`src/rtl/mem_port_master.sv`:
```
// Initiator for the 4096x16 main-memory port: single/burst read and write commands,
// zero-latency write beats, registered backpressured read responses.
// Optional MEM_CLEAR_ON_RESET_EN: zero the whole memory after every reset before accepting commands.
module mem_port_master #(
  parameter int AW    = 12,
  parameter int DW    = 16,
  parameter int LEN_W = 12
) (
  input  logic             clk_i,
  input  logic             rst_n_i,
  input  logic             cmd_valid_i,
  output logic             cmd_ready_o,
  input  logic             cmd_we_i,
  input  logic [AW-1:0]    cmd_addr_i,
  input  logic [LEN_W-1:0] cmd_len_i,
  input  logic             wr_valid_i,
  output logic             wr_ready_o,
  input  logic [DW-1:0]    wr_data_i,
  output logic             rsp_valid_o,
  input  logic             rsp_ready_i,
  output logic [DW-1:0]    rsp_data_o,
  output logic             rsp_last_o,
  output logic             busy_o,
  output logic             mem_we_o,
  output logic [AW-1:0]    mem_addr_o,
  output logic [DW-1:0]    mem_wdata_o,
  input  logic [DW-1:0]    mem_rdata_i
);

`ifdef MEM_CLEAR_ON_RESET_EN
  typedef enum logic [1:0] {IDLE, WR, RD, CLR} state_t;
  localparam state_t RST_ST = CLR;
`else
  typedef enum logic [1:0] {IDLE, WR, RD} state_t;
  localparam state_t RST_ST = IDLE;
`endif

  state_t           state_q;
  logic [AW-1:0]    addr_q, addr_d;
  logic [LEN_W-1:0] count_q, count_d;
  logic             rsp_valid_q, rsp_last_q;
  logic [DW-1:0]    rsp_data_q;
  logic             rd_cap, last_beat;

  assign addr_d    = addr_q + AW'(1);
  assign count_d   = count_q - LEN_W'(1);
  assign last_beat = (count_q == '0);
  // A read beat may only be captured once the response slot is free or draining.
  assign rd_cap    = (state_q == RD) && (!rsp_valid_q || rsp_ready_i);

  assign cmd_ready_o = (state_q == IDLE);
  assign wr_ready_o  = (state_q == WR);
  assign busy_o      = (state_q != IDLE);
  assign mem_addr_o  = addr_q;
  assign rsp_valid_o = rsp_valid_q;
  assign rsp_data_o  = rsp_data_q;
  assign rsp_last_o  = rsp_last_q;

`ifdef MEM_CLEAR_ON_RESET_EN
  assign mem_we_o    = rst_n_i && (((state_q == WR) && wr_valid_i) || (state_q == CLR));
  assign mem_wdata_o = (state_q == CLR) ? '0 : wr_data_i;
`else
  assign mem_we_o    = rst_n_i && (state_q == WR) && wr_valid_i;
  assign mem_wdata_o = wr_data_i;
`endif

  always_ff @(posedge clk_i) begin
    if (!rst_n_i) begin
      state_q     <= RST_ST;
      addr_q      <= '0;
      count_q     <= '0;
      rsp_valid_q <= 1'b0;
      rsp_data_q  <= '0;
      rsp_last_q  <= 1'b0;
    end else begin
      // Consumed response drops unless overwritten by a capture below.
      if (rsp_valid_q && rsp_ready_i) begin
        rsp_valid_q <= 1'b0;
        rsp_last_q  <= 1'b0;
      end
      case (state_q)
        IDLE: if (cmd_valid_i) begin
          addr_q  <= cmd_addr_i;
          count_q <= cmd_len_i;
          state_q <= cmd_we_i ? WR : RD;
        end
        WR: if (wr_valid_i) begin
          addr_q <= addr_d;
          if (last_beat) state_q <= IDLE;
          else           count_q <= count_d;
        end
        RD: if (rd_cap) begin
          rsp_data_q  <= mem_rdata_i;
          rsp_valid_q <= 1'b1;
          rsp_last_q  <= last_beat;
          addr_q      <= addr_d;
          if (last_beat) state_q <= IDLE;
          else           count_q <= count_d;
        end
`ifdef MEM_CLEAR_ON_RESET_EN
        CLR: begin
          addr_q <= addr_d;
          if (addr_q == '1) state_q <= IDLE;
        end
`endif
        default: state_q <= IDLE;
      endcase
    end
  end

endmodule

```
`config.mk`:
```
export PLATFORM = ihp-sg13g2
export DESIGN_NAME = mem_port_master
export DESIGN_NICKNAME = d
export VERILOG_FILES = /design/src/rtl/mem_port_master.sv
export SDC_FILE = /design/constraint.sdc
export NUM_CORES = 1
export LEC_CHECK = 0
export ABC_AREA = 1
export BUFFER_PORTS_ARGS = -buffer_cell sg13g2_buf_1
export CORE_ASPECT_RATIO = 1.75
export CORE_MARGIN = 22
export CORE_UTILIZATION = 45
export DETAILED_ROUTE_END_ITERATION = 12
export PLACE_DENSITY = 0.78
export SLEW_MARGIN = 10
export SYNTH_ARGS = -nofsm -noshare
export SYNTH_HDL_FRONTEND = slang
export SYNTH_SLANG_ARGS = --single-unit
```
`constraint.sdc`:
```
create_clock -name clk_i -period 1.8 [get_ports clk_i]
set_clock_uncertainty 0.2 [all_clocks]
set_input_delay 0.27 -clock clk_i [delete_from_list [all_inputs] [get_ports clk_i]]
set_output_delay 0.27 -clock clk_i [all_outputs]
set_load 0.02 [all_outputs]
```
==> flow_summary.ini, run 1 <==
[drt]
drcViolationCount = 0
vias = 2332
dr_wl_metal4_um = 271
ant_nets = 0
dr_wl_metal3_um = 3721
drt_wl_total_um = 9805
wl_per_cell_um = 21.27
wl_metal2_um = 5812
vias_per_cell = 5.059
dr.first_iter.drc_count = 92
drt_pass1_iterations = 4

[global_route]
antenna_found_initial = 0
grt_overflow = 0
grt_pass1_vias = 2343
grt_max_degree = 9
grt_pass1_wl_um = 14980
grt_use_total_pct = 6.590

[floorplan]
start_util_pct = 46.42
chipHeight_um = 176.2
io_pins = 112
taps = 0
dieArea_um2 = 21070
die_w_um = 119.6
core_um2 = 9685
rows = 34

[power_and_ir_drop]
powerDensity_nw_per_um2 = 693.7
vdd_ir_drop_max_v = 0.008765
leakagePower_nw = 274.8

[setup_path]
crit_type = reg2reg
endpoint = state_q[0]
cp_max_fo = 3
startpoint = count_q[1]
required_ns = 1.71
slowest_stage = dfrbpq_1
start_kind = flop
r2r_slack_ns = 0.13
path_common_cell = nand3_1
rr_worst_depth = 12
critical_path.endpoint_type = flop
r2r_start = count_q[1]
cpPeakStageDelay_ns = 0.20
cp_cell_sequence = nor2_2, nand3_1, nor3_2, nand3_1, nor3_2, nand3_1, buf_1, nand2_1, nand2b_1, inv_1, nor2_1, nor3_1
crit_arrival_ns = 1.57
r2r-end = state_q[0]

[placed_design]
dp_slack_ns = 0.06270
numPlacedInstances = 448
portBuffers = 79
place.gp.congestion = 0.5311
hpwlAfterDp_um = 8181

[timing]
rsz0062_at_grt = false
finalCritPeriodShare_pct = 92.70
slew_viol_final = 0
setup_viol = 0
worst_slack_ns = 0.1314
tightest_slew_ns = 0.2270
drv_fanout = 0
final_hold_viol_count = 0
relSlewSlack_pct = 90.95
setup_tns_ns = 0
fin_crit_ns = 1.669
max_freq_ghz = 0.5993

[clock_tree]
htree_levels = 3
cts_setup_buffers = 0
clk_transition_reported_paths_ns = 0.05
cts-root-buf = buf_4
cts_tree = done
cts.sinks = 44
clock_path_buffers = 2
clk_latency_ns = 0.23
numCtsBuffers = 9

[status]
status = complete, no violations

[synthesis]
ys_seq_area_share_pct = 47.94
synth_area_um2 = 4496
syn_avg_cell_area_um2 = 13.71
yosys_warnings = 1
ys_ff_latch = 44
postSynthCellCount = 328
synth_cell_types = 23

[layout]
diodes = 0
layout-drive-gt1-share_pct = 4.772
area_growth_pct = 22.92
instances_no_fill = 461
final_common_cell = buf_1
final_cell_mix = buf_1 (106), inv_1 (50), a21oi_1 (44), tiehi (44), dfrbpq_1 (43)
final_nets = 521

[flow_run]
drv_cap = 0

[min_path]
min_from = cmd_we_i
hp-class = in2reg
==> cells in the mapped netlist, drive strengths merged <==
cell type | n | area, um2
a21o | 1 | 12.70
a21oi | 44 | 399.2
a221oi | 6 | 87.09
and2 | 1 | 9.072
buf | 31 | 241.3
dfrbpq | 44 | 2156
inv | 48 | 268.5
nand2 | 38 | 275.8
nand2b | 14 | 127.0
nand3 | 14 | 127.0
nor2 | 21 | 163.3
nor2b | 11 | 99.79
nor3 | 11 | 114.3
nor4 | 1 | 10.89
o21ai | 39 | 353.8
tiehi | 1 | 7.258
xnor2 | 2 | 29.03
xor2 | 1 | 14.52
==> per-stage QoR <==
| step | hold slack [ns] | area [um2] | total power [mW] | utilization, % |
|---|---|---|---|---|
| after floorplan | 0.08149 | 4808 | 2.998 | - |
| after global placement | 0.07340 | 5354 | 3.394 | 55.28 |
| after detailed placement | 0.07820 | 5354 | 3.446 | 55.28 |
| after CTS | 0.01877 | 5507 | 3.862 | 56.86 |
| after global routing | 0.01580 | 5527 | 4.093 | 57.06 |
| final | 0.03058 | 5527 | 3.834 | 57.06 |
==> per-layer routing <==
layer / share of wire, % / global-route usage (%)
Metal2: 59 / 18.98
Metal3: 38 / 8.644
Metal4: 2.8 / 0.02254
Metal5: 0 / 0
==> how the worst min path moves through the flow <==
| stage | endpoint | slack [ns] | cells past startpoint |
|---|---|---|---|
| 6_report | state_q[0] | 0.03 | 3 |
| 5_1_grt | rsp_data_o[13] | 0.02 | 3 |
| 4_1_cts | state_q[0] | 0.02 | 3 |
| 3_5_place_dp | rsp_data_o[3] | 0.08 | 2 |
| 3_3_place_gp | rsp_data_o[10] | 0.07 | 2 |
| 2_1_floorplan | count_q[3] | 0.08 | 2 |
==> what timing repair did <==
item / in CTS / in global routing
hold buffers: 0 / 0
setup endpoints to repair: 0 / 4
gates resized for setup: 0 / 4
hold endpoints to repair: 0 / 0
==> report_power, final <==
group          switching [mW]  internal [mW]
registers               0.158           1.82
clock network           0.220          0.190
logic                   0.919          0.529
==> state kept, by name (all words and copies together) (netlist names) <==
signal and count:
rsp_data_o 16, count_q 12, state_q 2, mem_addr_o 12, rsp_valid_o 1, rsp_last_o 1
==> cell type report <==
| class | count | area, um2 |
|---|---|---|
| timing repair buffer | 108 | 787.5 |
| clock buffer | 9 | 130.6 |
| tie | 44 | 319.3 |
| multi-input combinational | 204 | 1842 |
| inverter | 48 | 268.5 |
| fill | 583 | 4159 |
| clock inverter | 4 | 21.77 |
| sequential | 44 | 2157 |
==> cell families after synthesis <==
| logic type | count (synthesis) | share of synthesized area, % |
|---|---|---|
| flip-flops | 44 | 47.94 |
| AO/OA/AOI/OAI | 90 | 18.97 |
| other | 1 | 0.1614 |
| XOR/XNOR | 3 | 0.9685 |
| buffers and inverters | 79 | 11.34 |
| AND/OR/NAND/NOR | 111 | 20.62 |
==> critical path: cells and delay by family, from the launching register on <==
kind	cells	cell delay [ns]
and+or+nand+nor	10	0.94
DFF	1	0.20
buffers and inverters	2	0.19
Note: power is estimated with default switching activity, not from simulation.
==> inputs of run 2 (changes only) <==
CORE_ASPECT_RATIO = 1.4   (was 1.75)
==> run 2 against run 1 <==
  * Sequential share of layout area decreased by 0.82 points
  * Die area fell by 1.1%
  * Largest cell class unchanged
  * Combinational power up 5%
  * Count of clock-buffer cells in the layout is the same
  * Total power increased by 1.8%
  * First-iteration DRC count up 51%
  * Routed wire length decreased by 2.2%
  * Maximum frequency down 1.7%
  * Worst hold slack got worse by 0.0058 ns
  * Via count up 3.7%
  * Global-route usage decreased by 0.22 points
  * Clock power shrank 2%
==> flow_summary.ini, run 2 (synthesized netlist as in run 1, its figures left out) <==
[clock_tree]
numCtsBuffers = 9
clk_latency_ns = 0.23
htree_levels = 3
cts_tree = done
cts.sinks = 44
clk_transition_reported_paths_ns = 0.05
cts-root-buf = buf_4
clock_path_buffers = 2

[drt]
dr_wl_metal3_um = 4120
ant_nets = 0
dr.first_iter.drc_count = 139
vias_per_cell = 5.112
vias = 2418
drcViolationCount = 0
drt_pass1_iterations = 4
dr_wl_metal4_um = 193
wl_per_cell_um = 20.27
wl_metal2_um = 5271
drt_wl_total_um = 9586

[power_and_ir_drop]
vdd_ir_drop_max_v = 0.008483
fin_total_pwr_mw = 3.904
leakagePower_nw = 275.1
powerDensity_nw_per_um2 = 691.0

[setup_path]
critical_path.endpoint_type = flop
slowest_stage = dfrbpq_2
crit_arrival_ns = 1.61
cpPeakStageDelay_ns = 0.19
required_ns = 1.71
start_kind = flop
cp_max_fo = 3
cp_cell_sequence = nor2_2, nand3_1, nor3_2, nand3_1, nor3_2, nand3_1, buf_2, nand2_1, nand2b_1, buf_2, a21oi_2, nor3_2
crit_type = reg2reg

[floorplan]
io_pins = 112
rows = 31
dieArea_um2 = 20850
taps = 0
die_w_um = 128.5
chipHeight_um = 162.3
start_util_pct = 45.68
core_um2 = 9843

[placed_design]
hpwlAfterDp_um = 7935
place_area_um2 = 5369
dp_slack_ns = 0.06152
place.gp.congestion = 0.5336
portBuffers = 79

[timing]
setup_viol = 0
max_freq_ghz = 0.5892
final_hold_viol_count = 0
tightest_slew_ns = 0.2230
finalCritPeriodShare_pct = 94.29
holdWs_ns = 0.02481
worst_slack_ns = 0.1029
fin_crit_ns = 1.697
slew_viol_final = 0
drv_fanout = 0
relSlewSlack_pct = 91.11

[min_path]
hp-class = in2reg

[global_route]
grt_pass1_wl_um = 14740
antenna_found_initial = 0
grt_max_degree = 9
grt_pass1_vias = 2409
grt_use_total_pct = 6.366
grt_overflow = 0

[layout]
area_growth_pct = 25.67
final_common_cell = buf_1
post-route-cell-area_um2 = 5650
layout-drive-gt1-share_pct = 6.765
largest_register_ffs = 16
final_util_pct = 57.40
final_nets = 533
diodes = 0
final_cell_mix = buf_1 (114), inv_1 (48), tiehi (44)
fill_cells = 603

[flow_run]
drv_cap = 0

[status]
status = complete, no violations
run 2: cell count changes in the layout (fill, tap and decap cells not counted), moves of 2 or more:
| cell | change |
|---|---|
| buf_4 | +2 |
| buf_1 | +8 |
| inv_1 | -2 |
| buf_2 | +2 |
| inv_2 | +2 |
run 2: worst max-delay path, delay by kind of cell (launching register included):
family,cells,cell delay (ns)
simple gates,9,0.91
buf+inv,2,0.23
flops,1,0.19
compound gates,1,0.06
run 2: path summary, 6_finish.rpt:
check | from | endpoint | slack [ns] | cells after the start
max | count_q[1] | state_q[0] | 0.10 | 12
min | cmd_addr_i[0] | mem_addr_o[0] | 0.02 | 3
max reg2reg | count_q[1] | state_q[0] | 0.10 | 12
min reg2reg | rsp_data_o[15] | rsp_data_o[15] | 0.09 | 2
run 2: area by class of cell:
class	instances	area [um2]	share of cell area, %
Clock inverter	4	21.77	0.3854
Timing Repair Buffer	120	892.7	15.80
Multi-Input combinational cell	204	1854	32.82
Inverter	48	272.2	4.817
Clock buffer	9	130.6	2.312
Tie cell	44	319.3	5.652
Sequential cell	44	2159	38.21
run 2: what timing repair did:
action                     4_1_cts  5_1_grt
setup endpoints to repair        0        7
setup buffers                    0       11
resized for setup                0       12
hold buffers                     0        0
run 2: through the flow:
step,instances,TNS [ns]
finish,473,0
global route,473,-0.02827
detailed placement,449,0
floorplan,371,0
CTS,462,0
global placement,449,0
run 2: power breakdown:
part / internal (mW) / switching (mW)
Clock: 0.190 / 0.213
Combinational: 0.582 / 0.938
Sequential: 1.82 / 0.161
Total: 2.59 / 1.31
run 2: per-layer routing:
layer / global-route usage, % / vias to the layer above / part of all wire [%]
Metal1: - / 1324 / -
Metal2: 16.97 / 1050 / 55
Metal3: 9.358 / 44 / 43
Metal4: 0.02266 / 0 / 2.0
Metal5: 0 / - / 0
==> inputs of run 3 (changes only) <==
MAX_ROUTING_LAYER = Metal4   (was not set)
==> run 3 against run 2 <==
  * Via count barely moved
  * Worst hold slack improved by 0.00090 ns
  * Sequential power barely moved
  * Total power barely moved
  * Register-to-register slack barely moved
  * Cell count did not move
  * Maximum frequency barely moved
  * Count of clock-buffer cells in the layout did not move
  * Largest power group unchanged
  * Highest routed layer unchanged
==> flow_summary.ini, run 3 (synthesized netlist as in run 1, its figures left out) <==
[status]
status = complete, no violations

[layout]
layout-drive-gt1-share_pct = 6.765
final_cell_mix = buf_1 (114), inv_1 (48), tiehi (44)
largest_register_ffs = 16
area_growth_pct = 25.67
final_util_pct = 57.40
final_nets = 533
diodes = 0
final_common_cell = buf_1
instances_no_fill = 473

[global_route]
grt_pass1_wl_um = 14820
grt_max_degree = 9
antenna_found_initial = 0
grt_use_total_pct = 8.843
grt_pass1_vias = 2432
grt_overflow = 0

[drt]
dr.first_iter.drc_count = 118
drcViolationCount = 0
vias_per_cell = 5.116
wl_metal2_um = 5300
wl_per_cell_um = 20.26
drt_wl_total_um = 9584
dr_wl_metal4_um = 167
vias = 2420
dr.max_layer_used = Metal4
dr_wl_metal3_um = 4116
drt_pass1_iterations = 4
ant_nets = 0

[power_and_ir_drop]
powerDensity_nw_per_um2 = 690.8
vdd_ir_drop_max_v = 0.008468
fin_total_pwr_mw = 3.903
leakagePower_nw = 275.1

[clock_tree]
clk_transition_reported_paths_ns = 0.05
clk_latency_ns = 0.23
clock_path_buffers = 2
hold_buffers = 0
numCtsBuffers = 9
htree_levels = 3
cts.sinks = 44
cts_tree = done
cts-root-buf = buf_4

[floorplan]
taps = 0
dieArea_um2 = 20850
die_w_um = 128.5
core_um2 = 9843
chipHeight_um = 162.3
io_pins = 112
start_util_pct = 45.68
rows = 31

[setup_path]
r2r_start = count_q[1]
critical_path.endpoint_type = flop
r2r_slack_ns = 0.10
endpoint = state_q[0]
startpoint = count_q[1]
crit_arrival_ns = 1.61
r2r-end = state_q[0]
crit_type = reg2reg
required_ns = 1.71
rr_worst_depth = 12
start_kind = flop
cp_max_fo = 3

[flow_run]
drv_cap = 0

[timing]
drv_fanout = 0
finalCritPeriodShare_pct = 94.26
holdWs_ns = 0.02571
final_hold_viol_count = 0
tightest_slew_ns = 0.2230
slew_viol_final = 0
max_freq_ghz = 0.5894
fin_crit_ns = 1.697
setup_viol = 0
relSlewSlack_pct = 91.11

[placed_design]
portBuffers = 79
hpwlAfterDp_um = 7935
place.gp.congestion = 0.6651
numPlacedInstances = 449

[min_path]
hp-class = in2reg
[run 3: cell counts in the layout (fill, tap and decap cells not counted)]
No cell type changed its count.
[run 3: per-stage QoR]
| stage | setup TNS [ns] | area (um2) | setup slack, ns |
|---|---|---|---|
| floorplan | 0 | 4808 | 0.1100 |
| global placement | 0 | 5369 | 0.1289 |
| detailed placement | 0 | 5369 | 0.06152 |
| CTS | 0 | 5521 | 0.04154 |
| global route | -0.02348 | 5650 | -0.01337 |
| finish | 0 | 5650 | 0.1033 |
[run 3: worst min path at each step]
stage / slack (ns) / startpoint / cells after the start / endpoint
after floorplan: 0.08 / count_q[3] / 2 / count_q[3]
after global placement: 0.07 / rsp_data_o[10] / 2 / rsp_data_o[10]
after detailed placement: 0.08 / rsp_data_o[11] / 2 / rsp_data_o[11]
after CTS: 0.01 / cmd_addr_i[0] / 3 / mem_addr_o[0]
after global routing: 0.01 / cmd_addr_i[0] / 3 / mem_addr_o[0]
final: 0.03 / cmd_addr_i[0] / 3 / mem_addr_o[0]
[run 3: final cells by class]
class	instances	area [um2]
tie cells	44	319.3
inverters	48	272.2
fillers	603	4193
repair buffers	120	892.7
flip-flops and latches	44	2159
clock buffers	9	130.6
multi-input cells	204	1854
clock inverters	4	21.77
[run 3: what timing repair did]
item                       in CTS  in global routing
setup buffers                   0                 11
setup endpoints to repair       0                  7
gates resized for setup         0                 12
[run 3: metal layers]
metal   vias to the layer above  global-route usage, %
Metal1                     1325                      -
Metal5                        -                      -
Metal4                        0                0.02266
Metal2                     1048                  17.00
Metal3                       47                  9.358
[run 3: power by group]
part | switching, mW | internal [mW] | total (mW)
clock network | 0.212 | 0.190 | 0.403
logic | 0.937 | 0.582 | 1.52
registers | 0.162 | 1.82 | 1.98
total | 1.31 | 2.59 | 3.90
[run 3: critical path, stage by stage, from the launching register on]
cell	delay, ns
dfrbpq_2	0.19
nor2_2	0.09
nand3_1	0.12
nor3_2	0.13
nand3_1	0.13
nor3_2	0.12
nand3_1	0.15
buf_2	0.13
nand2_1	0.04
nand2b_1	0.10
buf_2	0.10
a21oi_2	0.06
nor3_2	0.03
